<file path="src/rtl/seq_pkg.sv">
// seq_pkg: state encoding and default timing constants shared by op_sequencer and its debouncer
package seq_pkg;
   typedef enum logic [1:0] {
      IDLE   = 2'd0,
      HAVE_A = 2'd1,
      HAVE_B = 2'd2,
      SHOW   = 2'd3
   } state_t;
   localparam int DEF_DEBOUNCE_CYCLES = 16;
   localparam int DEF_TIMEOUT_CYCLES  = 1024;
endpackage

</file>
<file path="src/rtl/button_debouncer.sv">
// button_debouncer: 2-flop synchronizer plus debounce filter; emits the filtered level and a one-cycle press pulse on its rising edge
module button_debouncer import seq_pkg::*; #(
   parameter int DEBOUNCE_CYCLES = DEF_DEBOUNCE_CYCLES
) (
   input  logic clk,
   input  logic rst,
   input  logic i_button,
   output logic o_level,
   output logic o_press
);
   localparam int CW = $clog2(DEBOUNCE_CYCLES);
   logic [1:0]    r_sync;
   logic [CW-1:0] r_cnt;
   logic          r_level;
   logic          r_press;
   logic          w_diff;
   logic          w_done;
   assign w_diff  = r_sync[1] ^ r_level;
   assign w_done  = w_diff && (r_cnt == CW'(DEBOUNCE_CYCLES - 1));
   assign o_level = r_level;
   assign o_press = r_press;
   // bring the raw button into the clock domain
   always_ff @(posedge clk or posedge rst)
      if (rst) r_sync <= '0;
      else     r_sync <= {r_sync[0], i_button};
   // count consecutive samples that disagree with the filtered level; any agreeing sample restarts the count
   always_ff @(posedge clk or posedge rst)
      if (rst) begin
         r_cnt   <= '0;
         r_level <= 1'b0;
         r_press <= 1'b0;
      end else begin
         r_cnt   <= (w_diff && !w_done) ? r_cnt + 1'b1 : '0;
         r_level <= w_done ? r_sync[1] : r_level;
         r_press <= w_done && r_sync[1];
      end
endmodule

</file>
<file path="src/rtl/op_sequencer.sv">
// op_sequencer: button-driven A/B/result sequencer FSM; define SEQ_TIMEOUT_EN to abandon HAVE_A after TIMEOUT_CYCLES idle cycles
module op_sequencer import seq_pkg::*; #(
   parameter int DEBOUNCE_CYCLES = DEF_DEBOUNCE_CYCLES,
   parameter int TIMEOUT_CYCLES  = DEF_TIMEOUT_CYCLES
) (
   input  logic       clk,
   input  logic       rst,
   input  logic       button,
   output logic       save_A,
   output logic       save_B,
   output logic       show_result,
   output logic       busy,
   output logic [1:0] state
);
   state_t r_state;
   state_t w_next;
   logic   w_level;
   logic   w_press;
   logic   w_evt;
   logic   w_timeout;
   logic   r_save_a;
   logic   r_save_b;
   logic   r_show;
   logic   r_busy;
   button_debouncer #(.DEBOUNCE_CYCLES(DEBOUNCE_CYCLES)) u_deb (
      .clk      (clk),
      .rst      (rst),
      .i_button (button),
      .o_level  (w_level),
      .o_press  (w_press)
   );
   assign w_evt = w_press && w_level;
`ifdef SEQ_TIMEOUT_EN
   localparam int TW = $clog2(TIMEOUT_CYCLES);
   logic [TW-1:0] r_to;
   assign w_timeout = (r_state == HAVE_A) && (r_to == TW'(TIMEOUT_CYCLES - 1));
   // idle-cycle counter for HAVE_A; any other state or a press clears it, so entry always starts at zero
   always_ff @(posedge clk or posedge rst)
      if (rst) r_to <= '0;
      else     r_to <= (r_state == HAVE_A && !w_evt && !w_timeout) ? r_to + 1'b1 : '0;
`else
   assign w_timeout = 1'b0;
`endif
   // next-state logic; a press in HAVE_A outranks the timeout, presses in HAVE_B are dropped
   always_comb begin
      w_next = r_state;
      case (r_state)
         IDLE:    w_next = w_evt ? HAVE_A : IDLE;
         HAVE_A:  w_next = w_evt ? HAVE_B : (w_timeout ? IDLE : HAVE_A);
         HAVE_B:  w_next = SHOW;
         SHOW:    w_next = w_evt ? HAVE_A : SHOW;
         default: w_next = IDLE;
      endcase
   end
   // state and pulses are registered together so each pulse coincides with its new state
   always_ff @(posedge clk or posedge rst)
      if (rst) begin
         r_state  <= IDLE;
         r_save_a <= 1'b0;
         r_save_b <= 1'b0;
         r_show   <= 1'b0;
         r_busy   <= 1'b0;
      end else begin
         r_state  <= w_next;
         r_save_a <= w_evt && (r_state == IDLE || r_state == SHOW);
         r_save_b <= w_evt && (r_state == HAVE_A);
         r_show   <= (r_state == HAVE_B);
         r_busy   <= (w_next != IDLE);
      end
   assign save_A      = r_save_a;
   assign save_B      = r_save_b;
   assign show_result = r_show;
   assign busy        = r_busy;
   assign state       = r_state;
endmodule

</file>
<file path="config.mk">
export PLATFORM = asap7
export DESIGN_NAME = op_sequencer
export DESIGN_NICKNAME = d
export VERILOG_FILES = /design/src/rtl/seq_pkg.sv /design/src/rtl/button_debouncer.sv /design/src/rtl/op_sequencer.sv
export SDC_FILE = /design/constraint.sdc
export NUM_CORES = 1
export LEC_CHECK = 0
export BUFFER_PORTS_ARGS = -buffer_cell BUFx2_ASAP7_75t_R
export CAP_MARGIN = 20
export CELL_PAD_IN_SITES_DETAIL_PLACEMENT = 0
export CELL_PAD_IN_SITES_GLOBAL_PLACEMENT = 1
export CORE_MARGIN = 2.5
export CORE_UTILIZATION = 48
export CORNER = TC
export CTS_CLUSTER_DIAMETER = 50
export DETAILED_ROUTE_END_ITERATION = 7
export GPL_ROUTABILITY_DRIVEN = 0
export HOLD_SLACK_MARGIN = 10.0
export PLACE_DENSITY_LB_ADDON = 0.1
export SETUP_SLACK_MARGIN = 30.0
export SYNTH_ARGS = -nofsm -noshare
export SYNTH_HDL_FRONTEND = slang
export SYNTH_HIERARCHICAL = 1
export SYNTH_MINIMUM_KEEP_SIZE = 0
export SYNTH_SLANG_ARGS = --single-unit
</file>
<file path="constraint.sdc">
# times in ps, capacitances in fF
create_clock -name clk -period 530 [get_ports clk]
set_input_delay 53 -clock clk [delete_from_list [all_inputs] [get_ports clk]]
set_output_delay 53 -clock clk [all_outputs]
set_load 5 [all_outputs]
</file>
<file path="asap7_excerpts/config.mk">
# From asap7/config.mk (excerpt)
# A value set with ?= is a default, which the design's own settings replace.
export DONT_USE_CELLS          = *x1p*_ASAP7* *xp*_ASAP7*
export DONT_USE_CELLS          += SDF* ICG*
export PLACE_DENSITY ?= 0.60
export MIN_ROUTING_LAYER       ?= M2
export MIN_CLK_ROUTING_LAYER   ?= M4
export MAX_ROUTING_LAYER       ?= M7
</file>
<file path="asap7_excerpts/tech.lef">
# From asap7/lef/asap7_tech_1x_201209.lef (excerpt)
LAYER M2
  TYPE ROUTING ;
  DIRECTION HORIZONTAL ;
  WIDTH 0.018 ;
  PITCH 0.045 0.036 ;
END M2
LAYER M3
  TYPE ROUTING ;
  DIRECTION VERTICAL ;
  PITCH 0.036 ;
  WIDTH 0.018 ;
END M3
LAYER M4
  TYPE ROUTING ;
  DIRECTION HORIZONTAL ;
  PITCH 0.048 ;
  WIDTH 0.024 ;
END M4
LAYER M5
  TYPE ROUTING ;
  DIRECTION VERTICAL ;
  PITCH 0.048 ;
  WIDTH 0.024 ;
END M5
LAYER M6
  TYPE ROUTING ;
  DIRECTION HORIZONTAL ;
  PITCH 0.064 ;
  WIDTH 0.032 ;
END M6
LAYER M7
  TYPE ROUTING ;
  DIRECTION VERTICAL ;
  PITCH 0.064 ;
  WIDTH 0.032 ;
  TYPE ROUTING ;
  DIRECTION VERTICAL ;
END M7
# From asap7/lef/asap7sc7p5t_28_R_1x_220121a.lef (excerpt)
SITE asap7sc7p5t
  CLASS CORE ;
  SIZE 0.054 BY 0.270 ;
END asap7sc7p5t
</file>
<file path="asap7_excerpts/setRC.tcl">
# From asap7/setRC.tcl (excerpt)
# Resistance in kohm and capacitance in fF, per um of wire. Final timing uses extracted values instead.
set_layer_rc -layer M2 -resistance 4.62311E-02 -capacitance 1.84542E-01
set_layer_rc -layer M3 -resistance 3.63251E-02 -capacitance 1.53955E-01
set_layer_rc -layer M4 -resistance 2.03083E-02 -capacitance 1.89434E-01
set_layer_rc -layer M5 -resistance 1.93005E-02 -capacitance 1.71593E-01
set_layer_rc -layer M6 -resistance 1.18619E-02 -capacitance 1.76146E-01
set_layer_rc -layer M7 -resistance 1.25311E-02 -capacitance 1.47030E-01
set_wire_rc -signal -resistance 3.23151E-02 -capacitance 1.73323E-01
set_wire_rc -clock -resistance 5.13971E-02 -capacitance 1.44549E-01
</file>
<file path="asap7_excerpts/cells.lib">
/* Excerpt of the cell library that the flow read, with its values unchanged. Cells: for some kinds
   of gate, the type with the most instances after synthesis of the first run. It also covers part
   of the worst setup path after synthesis of the first run. Delay tables are given for some arcs of
   that path. Units and nominal conditions, the same in each file, are given once. Everything else
   is left out. */
/* asap7/lib/NLDM/asap7sc7p5t_INVBUF_RVT_TT_nldm_220122.lib.gz */
library (asap7sc7p5t_INVBUF_RVT_TT_nldm_211120) {
  delay_model : table_lookup;
  capacitive_load_unit (1,ff);
  leakage_power_unit : "1pW";
  time_unit : "1ps";
  voltage_unit : "1V";
  nom_temperature : 25;
  nom_voltage : 0.7;
  operating_conditions (PVT_0P7V_25C) {
    process : 1;
    temperature : 25;
    voltage : 0.7;
  }
  cell (INVx1_ASAP7_75t_R) {
    area : 0.04374;
    leakage_power () {
      value : 51.1588;
    }
    pin (Y) {
      direction : output;
      function : "!A";
    }
    pin (A) {
      direction : input;
      capacitance : 0.619928;
      rise_capacitance : 0.619928;
      fall_capacitance : 0.619647;
    }
  }
}
/* asap7/lib/NLDM/asap7sc7p5t_OA_RVT_TT_nldm_211120.lib.gz */
library (asap7sc7p5t_OA_RVT_TT_nldm_211120) {
  cell (OAI21x1_ASAP7_75t_R) {
    area : 0.11664;
    leakage_power () {
      value : 140.085;
    }
    pin (Y) {
      direction : output;
      function : "(!A1 * !A2) + (!B)";
    }
    pin (A1) {
      direction : input;
      capacitance : 1.1124;
      rise_capacitance : 1.1124;
      fall_capacitance : 1.09705;
    }
    pin (A2) {
      direction : input;
      capacitance : 0.952497;
      rise_capacitance : 0.952497;
      fall_capacitance : 0.952422;
    }
    pin (B) {
      direction : input;
      capacitance : 1.25069;
      rise_capacitance : 1.24855;
      fall_capacitance : 1.25069;
    }
  }
}
/* asap7/lib/NLDM/asap7sc7p5t_SEQ_RVT_TT_nldm_220123.lib */
library (asap7sc7p5t_SEQ_RVT_TT_nldm_220123) {
  lu_table_template (delay_template_7x7) {
    variable_1 : input_net_transition;
    variable_2 : total_output_net_capacitance;
  }
  cell (DFFASRHQNx1_ASAP7_75t_R) {
    area : 0.37908;
    leakage_power () {
      value : 288.555;
    }
    pin (QN) {
      direction : output;
      function : "IQN";
      timing () {
        related_pin : "CLK";
        timing_sense : non_unate;
        timing_type : rising_edge;
        cell_fall (delay_template_7x7) {
          index_1 ("5, 10, 20, 40, 80, 160, 320");
          index_2 ("0.72, 1.44, 2.88, 5.76, 11.52, 23.04, 46.08");
          values ( \
            "52.3163, 58.133, 67.2161, 80.6453, 102.26, 141.037, 216.121", \
            "54.0278, 59.8579, 68.9454, 82.3745, 103.994, 142.767, 217.848", \
            "57.3852, 63.2169, 72.3062, 85.7377, 107.359, 146.133, 221.215", \
            "63.0432, 68.8819, 77.9739, 91.4094, 113.046, 151.79, 226.828", \
            "71.2421, 77.1001, 86.1947, 99.6339, 121.274, 160.028, 235.072", \
            "82.509, 88.3227, 97.4044, 110.844, 132.466, 171.227, 246.26", \
            "97.6352, 103.419, 112.47, 125.896, 147.549, 186.348, 261.403" \
          );
        }
      }
    }
    pin (CLK) {
      direction : input;
      capacitance : 0.462899;
      rise_capacitance : 0.462899;
      fall_capacitance : 0.461096;
    }
    pin (D) {
      direction : input;
      capacitance : 0.561679;
      rise_capacitance : 0.561679;
      fall_capacitance : 0.558755;
    }
    pin (RESETN) {
      direction : input;
      capacitance : 0.73979;
      rise_capacitance : 0.73979;
      fall_capacitance : 0.737324;
    }
    pin (SETN) {
      direction : input;
      capacitance : 1.07945;
      rise_capacitance : 1.07724;
      fall_capacitance : 1.07945;
    }
    ff (IQN,IQNN) {
      clear : "!SETN";
      clocked_on : "CLK";
      next_state : "!D";
      preset : "!RESETN";
    }
  }
}
/* asap7/lib/NLDM/asap7sc7p5t_SIMPLE_RVT_TT_nldm_211120.lib.gz */
library (asap7sc7p5t_SIMPLE_RVT_TT_nldm_211120) {
  lu_table_template (delay_template_7x7_x1) {
    variable_1 : input_net_transition;
    variable_2 : total_output_net_capacitance;
  }
  cell (AND2x2_ASAP7_75t_R) {
    area : 0.08748;
    leakage_power () {
      value : 149.786;
    }
    pin (Y) {
      direction : output;
      function : "(A * B)";
    }
    pin (A) {
      direction : input;
      capacitance : 0.483326;
      rise_capacitance : 0.483326;
      fall_capacitance : 0.470103;
    }
    pin (B) {
      direction : input;
      capacitance : 0.526322;
      rise_capacitance : 0.526025;
      fall_capacitance : 0.526322;
    }
  }
  cell (AND3x2_ASAP7_75t_R) {
    area : 0.10206;
    pin (Y) {
      direction : output;
      function : "(A * B * C)";
      timing () {
        related_pin : "C";
        timing_sense : positive_unate;
        timing_type : combinational;
        cell_rise (delay_template_7x7_x1) {
          index_1 ("5, 10, 20, 40, 80, 160, 320");
          index_2 ("1.44, 2.88, 5.76, 11.52, 23.04, 46.08, 92.16");
          values ( \
            "28.4728, 32.6831, 39.7317, 52.047, 75.2912, 121.055, 212.298", \
            "29.4697, 33.7003, 40.7189, 53.0477, 76.2964, 122.062, 213.306", \
            "31.2282, 35.4503, 42.4822, 54.8021, 78.0484, 123.815, 215.06", \
            "34.4081, 38.6783, 45.7225, 58.0722, 81.328, 127.091, 218.334", \
            "39.4322, 43.8043, 50.9881, 63.4838, 86.8815, 132.658, 223.892", \
            "46.8616, 51.4151, 58.7576, 71.4573, 94.9585, 140.929, 232.218", \
            "57.3163, 62.2785, 70.1061, 83.1263, 106.639, 152.69, 244.015" \
          );
        }
      }
    }
    pin (A) {
      direction : input;
      capacitance : 0.590458;
      rise_capacitance : 0.589166;
      fall_capacitance : 0.590458;
    }
    pin (B) {
      direction : input;
      capacitance : 0.550805;
      rise_capacitance : 0.550805;
      fall_capacitance : 0.539369;
    }
    pin (C) {
      direction : input;
      capacitance : 0.584114;
      rise_capacitance : 0.584114;
      fall_capacitance : 0.571866;
    }
  }
  cell (OR3x2_ASAP7_75t_R) {
    area : 0.10206;
    pin (Y) {
      direction : output;
      function : "(A) + (B) + (C)";
      timing () {
        related_pin : "C";
        timing_sense : positive_unate;
        timing_type : combinational;
        cell_fall (delay_template_7x7_x1) {
          index_1 ("5, 10, 20, 40, 80, 160, 320");
          index_2 ("1.44, 2.88, 5.76, 11.52, 23.04, 46.08, 92.16");
          values ( \
            "35.0402, 39.1877, 45.799, 56.8547, 76.6244, 114.465, 189.48", \
            "36.1763, 40.3225, 46.9183, 57.9874, 77.7488, 115.599, 190.615", \
            "38.1917, 42.3487, 48.9779, 60.0371, 79.8043, 117.647, 192.675", \
            "42.0813, 46.2295, 52.843, 63.8436, 83.6166, 121.312, 196.322", \
            "48.1552, 52.4161, 59.243, 70.4861, 90.3417, 128.208, 203.253", \
            "57.3211, 61.8759, 69.0057, 80.5717, 100.905, 138.785, 213.782", \
            "71.7453, 76.6106, 84.2146, 96.2526, 116.785, 155.01, 230.372" \
          );
        }
      }
    }
    pin (A) {
      direction : input;
      capacitance : 0.59146;
      rise_capacitance : 0.59146;
      fall_capacitance : 0.590717;
    }
    pin (B) {
      direction : input;
      capacitance : 0.551112;
      rise_capacitance : 0.539741;
      fall_capacitance : 0.551112;
    }
    pin (C) {
      direction : input;
      capacitance : 0.58047;
      rise_capacitance : 0.568895;
      fall_capacitance : 0.58047;
    }
  }
  cell (XOR2x2_ASAP7_75t_R) {
    area : 0.16038;
    leakage_power () {
      value : 239.295;
    }
    pin (Y) {
      direction : output;
      function : "(A * !B) + (!A * B)";
    }
    pin (A) {
      direction : input;
      capacitance : 0.920837;
      rise_capacitance : 0.839147;
      fall_capacitance : 0.920837;
    }
    pin (B) {
      direction : input;
      capacitance : 0.972031;
      rise_capacitance : 0.972031;
      fall_capacitance : 0.964337;
    }
  }
}
</file>
Word-level counts from Yosys, hierarchy flattened. Index checks and enable logic that the tools add are counted.

Reductions and logical operators: 10. Muxes and demuxes: 5. Bitwise operators: 1. Equality and inequality tests: 4. Add/subtract/negate cells: 1.

Operators by type and width (number): $pmux W2 S4 (1); $logic_and A1 B1 Y1 (6); $add A4 B1 Y4 const B (1); $eq A2 B2 Y1 const B (2); $eq A4 B4 Y1 const B (1); $mux W2 (2); $mux W4 (1); $eq A2 B1 Y1 const B (1); $logic_not A2 Y1 (1); $reduce_bool A2 Y1 (1); $logic_not A1 Y1 (1); $logic_or A1 B1 Y1 (1); $mux W1 (1); $xor A1 B1 Y1 (1).

Output and inout bits: 6. Register bits after elaboration: 14. Word-level logic and storage cells: 30. Bits of input ports: 3.

Logic depth before layout (Yosys ltp). Gate-level depths: netlist of the first run.

Depth after elaboration: 5. Gate-level depth with buffers: 4.

By module. The synthesis of the first run kept the hierarchy.

Modules (own cells, without submodules): button_debouncer (instances 1, area each 4.738 um2, cells each 27, seq. area each 3.033 um2); op_sequencer (instances 1, area each 3.922 um2, cells each 25, seq. area each 2.274 um2).

Worst setup path after synthesis of the first run. OpenSTA, ideal clock, no wires.

Kind: register -> register. From: reg u_deb.r_cnt[0]. To: reg u_deb.r_press (netlist: u_deb/o_press). Setup slack: 348.9 ps. Cell stages (with the launch flop): 4. Arrival: 161.0 ps. Cell sequence: DFFASRHQNx1 > OR3x2 > NOR2x1 > AND3x2.

Cells in the longest elaborated chain, start to end: 3.

Ends and longest elaborated chain: start: declaration (RTL line button_debouncer.sv:13) `logic [CW-1:0] r_cnt;`; start signal: assignment (RTL line button_debouncer.sv:33) `r_cnt <= (w_diff && !w_done) ? r_cnt + 1'b1 : '0;`; $eq A4 B4 Y1 (RTL line button_debouncer.sv:19) `assign w_done = w_diff && (r_cnt == CW'(DEBOUNCE_CYCLES - 1));`; $logic_and A1 B1 Y1 (RTL line button_debouncer.sv:19); $logic_and A1 B1 Y1 (RTL line button_debouncer.sv:35) `r_press <= w_done && r_sync[1];`; end signal: assignment (RTL line button_debouncer.sv:35); end: declaration (RTL line button_debouncer.sv:15) `logic r_press;`.

Every way passes these cells. A chain may end at the register's enable or synchronous reset.

Worst setup path after layout of the first run.
From: reg r_state[1] (netlist: state[1]). To: out state[1].

RTL lines: start: declaration (RTL line op_sequencer.sv:15) `state_t r_state;`; start signal: assignment (RTL line op_sequencer.sv:64) `r_state <= w_next;`; end: declaration (RTL line op_sequencer.sv:13) `output logic [1:0] state`.

No word-level cell between the ends.

Use of the excerpt's cells after synthesis of the first run.
Instances and area: DFFASRHQNx1 (number 14, area of all instances 5.307 um2); INVx1 (number 11, area of all instances 0.481 um2); OAI21x1 (number 3, area of all instances 0.350 um2); AND2x2 (number 3, area of all instances 0.262 um2); XOR2x2 (number 2, area of all instances 0.321 um2); AND3x2 (number 1, area of all instances 0.102 um2); OR3x2 (number 1, area of all instances 0.102 um2); other types (13) (number 17, area of all instances 1.735 um2); all cells (number 52, area of all instances 8.661 um2).

Cell delays on the worst setup path before layout of the first run. OpenSTA, ideal clock, no wires.

Kind: register -> register. Clock arrival at the launching flip-flop: 0.0 ps.

Arc by arc: DFFASRHQNx1 (pins CLK -> QN, edges rise -> fall, input slew 0.0 ps, load 2.97 fF, arc delay 65.9 ps); OR3x2 (pins C -> Y, edges fall -> fall, input slew 38.7 ps, load 4.10 fF, arc delay 48.8 ps); NOR2x1 (pins B -> Y, edges fall -> rise, input slew 23.8 ps, load 1.55 fF, arc delay 17.2 ps); AND3x2 (pins C -> Y, edges rise -> rise, input slew 23.0 ps, load 0.56 fF, arc delay 29.1 ps).

Arrival: 161.0 ps. Required time: 509.9 ps. Setup slack: 348.9 ps.

==> flow_metrics.tcl, run 1 <==
set metrics [dict create \
    crit_required_ps 477 \
    coreArea_um2 15.72 \
    async_reset_ff_frac 1.000 \
    fin_nets 81 \
    clkSlewWorstSetupHoldPaths_ps 26 \
    setup_violations 0 \
    syn-instance-count 52 \
    ys_ff_latch 14 \
    yosysMostFrequentCell "DFFASRHQNx1" \
    startpoint "state[1]$_DFF_PP0_" \
    routed-wl-m4_um 12 \
    cts_inserted_buffers 3 \
    rows 14 \
    postSynthAreaPerCell_um2 0.1666 \
    dp_hpwl_um 100.2 \
    clkLatencyLatePin_ps 42 \
    track_usage 0.01896 \
    worstReg2RegStart "u_deb/r_cnt[0]$_DFF_PP0_" \
    m3_length_um 51 \
    grt_max_degree 9 \
    fin_area_um2 11.05 \
    worst_slew_pin_slew_ps 79.00 \
    synth_warnings 33 \
    die_w_um 9.247 \
    yosysTopAreaCell "DFFASRHQNx1" \
    cts_max_level 1 \
    yosysTopAreaCellShare 0.6128 \
    drc_errors 0 \
    yosys-top-cells-count "DFFASRHQNx1, INVx1, AND2x2, OAI21x1" \
    wire_per_inst_um 1.086 \
    arrival_ps 180 \
    totalWireLength_um 114 \
    grt_pass1_vias 460 \
    antenna_cells 0 \
    num_io_pins 9 \
    ys_top_cells_by_area "DFFASRHQNx1, INVx1, OAI21x1" \
    max-clock-path-buffers 2 \
    finalPower_uw 45.74 \
    grt_pass1_wl_um 206 \
    maxSlewViolCount 0 \
    drive_above_1_share 0.3377 \
    clockRootBuffer "BUFx2" \
    r2r_slack_ps 340 \
    ir_worst_vdd_uv 1305 \
    cts_tree "built" \
    start_util 0.5511 \
    synthToLayoutAreaGrowth_pct 27.60 \
    port-buffer-count 8 \
    yosysUniqueCellTypes 20 \
    fmax_ghz 4.292 \
    dieHeight_um 9.247 \
    die_area_um2 85.51 \
    setup_tns_ps 0 \
    detail-route-antenna-nets 0 \
    fin_crit_ps 233.0 \
    hold_viol 0 \
    synth_ff_type "DFFASRHQNx1" \
    num_vias 470 \
    postCtsSetupBuffers 0 \
    worstSetupPathType "register to output port" \
    p_leak_uw 0.007335 \
    placedInstanceArea_um2 10.59 \
    syn_area_um2 8.661 \
    ys_seq_area_frac 0.6128 \
    skew_ps 3.717 \
    worstSetupStartpointType "register" \
    slew_headroom 0.7531 \
    rsz0062_at_grt "false" \
    fin_crit_sh 0.4396 \
    drt_first_pass_iters 4 \
    p_per_area_mw_per_mm2 4139 \
    status "completed" \
    grt_overflow 0 \
    drt_iter0_drc 14 \
    drv_cap 0 \
    end_kind "output port" \
    cp_max_fo 6 \
    cts.sinks 14 \
    hold_path_class "primary input to async pin" \
    routed_via_density 4.476 \
    wl_m2_um 47 \
]
logic make-up (layout without fill, tap and decap cells):
logic type | count (synthesis) | in the layout | share of synthesized area
simple gates | 13 | 13 | 0.1566
buf+inv | 13 | 26 | 0.07407
other cells | 2 | 14 | 0.01010
xor+xnor | 3 | 3 | 0.05724
flops | 14 | 14 | 0.6128
compound gates | 7 | 7 | 0.08923
cell type report:
type / instances / area [um^2]
Timing Repair Buffer: 9 / 0.6561
Inverter: 13 / 0.6415
Tap cell: 28 / 0.8165
Sequential cell: 14 / 5.307
Multi-Input combinational cell: 23 / 2.624
Fill cell: 89 / 4.666
Tie cell: 14 / 0.6124
Clock buffer: 4 / 0.3937
path summary, 6_finish.rpt:
path	endpoint	cells past startpoint
setup / recovery	state[1]	2
hold / removal	busy$_DFF_PP0_	2
setup reg to reg	u_deb/o_press$_DFF_PP0_	3
hold reg to reg	u_deb/r_sync[1]$_DFF_PP0_	1
max in group asynchronous	u_deb/r_sync[1]$_DFF_PP0_	2
min in group clk	u_deb/r_sync[0]$_DFF_PP0_	2
layout by cell type, fill, tap and decap left out, types with 2 or more instances in the layout:
master,count
AND2x2,3
BUFx2,12
AND3x1,2
DFFASRHQNx1,14
INVx1,11
XOR2x2,2
AOI21x1,2
OAI21x1,3
NOR2x1,2
TIEHIx1,14
repair_timing:
action	CTS	global route
resized for setup	0	0
hold endpoints to repair	1	0
hold buffers	1	0
per-layer routing:
metal / share of wire / GRT usage / up-vias
M1: - / - / 187
M2: 0.41 / 0.04343 / 251
M3: 0.45 / 0.03094 / 26
M4: 0.11 / 0.01165 / 6
M5: 0.018 / 0.007533 / 0
M6: 0 / 0 / 0
M7: 0 / 0 / -
per-stage QoR:
step           worst slack, ps  hold WS (ps)  utilization  std cells
2_1_floorplan            348.9         42.62            -         64
3_3_place_gp             344.4         47.64       0.6735        100
3_5_place_dp             342.6         48.00       0.6735        100
4_1_cts                  295.7         15.49       0.7032        105
5_1_grt                  289.9         15.77       0.7032        105
6_report                 297.0         14.14       0.7032        105
critical path, stage by stage (launching register included):
cell         delay (ps)
DFFASRHQNx1          93
INVx4                16
BUFx2                29
power breakdown:
group	internal [uW]	total [uW]	leakage, uW	switching (uW)
sequential	19.6	20.4	0.00209	0.807
clock	12.1	21.8	0.000443	9.66
combinational	1.53	3.55	0.00480	2.01
flip-flops by register name, indices dropped and copies added (netlist names):
name / cells
u_deb/o_level: 1
u_deb/o_press: 1
save_B: 1
u_deb/r_sync: 2
busy: 1
u_deb/r_cnt: 4
save_A: 1
show_result: 1
state: 2
No activity file was read; power rests on OpenSTA's default activity.
==> run 2: changes to the inputs <==
Settings changed: CORE_UTILIZATION 48 to 44.
Clock period 530 ps to 220 ps, I/O delays scaled along.
==> run 2 against run 1 <==
  * Utilization is 4.5 points lower
  * Die area increased by 4.1%
  * Count of clock-buffer cells in the layout unchanged
==> flow_metrics.tcl, run 2 (same netlist as run 1, synthesis figures left out) <==
set metrics [dict create \
    grt_pass1_wl_um 220 \
    end_kind "register" \
    startpoint "u_deb/r_cnt[1]$_DFF_PP0_" \
    cp_max_fo 5 \
    dieHeight_um 9.436 \
    worstSetupStartpointType "register" \
    grt_max_degree 9 \
    cts_max_level 1 \
    arrival_ps 213 \
    clkSlewWorstSetupHoldPaths_ps 26 \
    fin_crit_ps 184.4 \
    detail-route-antenna-nets 0 \
    num_io_pins 9 \
    worstSetupPathType "register to register" \
    drc_errors 0 \
    rsz0062_at_grt "false" \
    r2r_slack_ps 36 \
    synthToLayoutAreaGrowth_pct 34.67 \
    cts_inserted_buffers 3 \
    hold_path_class "primary input to async pin" \
    status "completed" \
    grtUsagem4 0.01279 \
    final_cell_mix "BUFx2, DFFASRHQNx1, TIEHIx1" \
    die_w_um 9.436 \
    maxSlewViolCount 0 \
    setup_tns_ps 0 \
    crit_end "u_deb/o_press$_DFF_PP0_" \
    rows 15 \
    track_usage 0.02025 \
    worst_slew_pin_slew_ps 66.30 \
    r2r-end "u_deb/o_press$_DFF_PP0_" \
    holdWs_ps 18.02 \
    grt_util_m3 0.03653 \
    fin_nets 88 \
    antenna_cells 0 \
    ir_worst_vdd_uv 3601 \
    port-buffer-count 8 \
    skew_ps 2.579 \
    top_register "u_deb/r_cnt" \
    drive_above_1_share 0.3929 \
    coreArea_um2 17.71 \
    drt_iter0_drc 1 \
    r2r_cells 3 \
    p_leak_uw 0.008141 \
    fmax_ghz 5.422 \
    largest_register_ff_count 4 \
    fin_crit_sh 0.8383 \
    totalWireLength_um 125 \
    dp_hpwl_um 97.20 \
    cts.sinks 14 \
    routed_via_density 4.193 \
    m2_usage 0.04062 \
    start_util 0.4889 \
    crit_required_ps 248 \
    busiest_layer "M2" \
    max-clock-path-buffers 2 \
    cts-resized-gates 0 \
    slowest_delay_ps 73 \
    wire_per_inst_um 1.096 \
    worstReg2RegStart "u_deb/r_cnt[1]$_DFF_PP0_" \
    clockRootBuffer "BUFx2" \
    cts_tree "built" \
    drt_first_pass_iters 2 \
    cpMaxStageDelayCell "DFFASRHQNx1" \
    p_per_area_mw_per_mm2 9669 \
    grt_overflow 0 \
    drv_cap 0 \
    finalPower_uw 112.8 \
    fin_area_um2 11.66 \
    slew_headroom 0.7928 \
    setup_violations 0 \
    hold_viol 0 \
    placedInstanceArea_um2 10.64 \
    die_area_um2 89.04 \
    fin_util 0.6584 \
    path_cells "OR3x2 > NOR2x1 > AND3x2" \
    grt_pass1_vias 506 \
    clkLatencyLatePin_ps 42 \
    final_common_cell "BUFx2" \
    num_vias 478 \
]
==> run 2: cell types whose count changed in the layout (fill, tap and decap cells not counted), sizes merged <==
cell  change
BUF       +7
==> run 2: stage by stage <==
step / setup WS [ps] / std cells
floorplan: 38.90 / 64
detailed placement: 33.95 / 102
finish: 35.58 / 114
CTS: 32.19 / 113
global placement: 35.86 / 102
global route: 30.72 / 114
==> run 2: critical path, delay by kind of cell, from the launching register on <==
kind,cells,cell delay (ps)
simple gates,3,97
flops,1,73
==> run 2: per-layer routing <==
metal | wire, um | up-vias | part of all wire
M1 | - | 201 | -
M2 | 53 | 256 | 0.42
M3 | 55 | 14 | 0.44
M4 | 12 | 7 | 0.096
M5 | 4 | 0 | 0.032
M6 | 0 | 0 | 0
M7 | 0 | - | 0
==> run 2: worst min-delay path by stage <==
stage / endpoint / from / cells past startpoint / slack (ps)
2_1_floorplan: u_deb/r_sync[0]$_DFF_PP0_ / button / 0 / 12
3_3_place_gp: u_deb/r_sync[0]$_DFF_PP0_ / button / 1 / 27
3_5_place_dp: u_deb/r_sync[0]$_DFF_PP0_ / button / 1 / 28
4_1_cts: busy$_DFF_PP0_ / rst / 4 / 18
5_1_grt: state[1]$_DFF_PP0_ / rst / 4 / 18
6_report: busy$_DFF_PP0_ / rst / 4 / 18
==> run 2: area by class of cell <==
class | count | area, um^2
clock buffers | 4 | 0.3937
fillers | 106 | 6.051
tie cells | 14 | 0.6124
flip-flops and latches | 14 | 5.307
inverters | 13 | 0.6415
repair buffers | 16 | 1.210
well taps | 30 | 0.8748
multi-input cells | 23 | 2.624
==> run 2: repair_timing <==
item	4_1_cts	5_1_grt
hold buffers	5	0
endpoints found under the hold margin	15	0
setup buffers	2	1
setup endpoints to repair	2	1
==> run 2: power breakdown <==
| group | internal (uW) | switching (uW) | total (uW) |
|---|---|---|---|
| clock network | 29.1 | 24.1 | 53.3 |
| registers | 47.3 | 1.73 | 49.0 |
| logic | 5.03 | 5.47 | 10.5 |
| total | 81.5 | 31.3 | 113 |
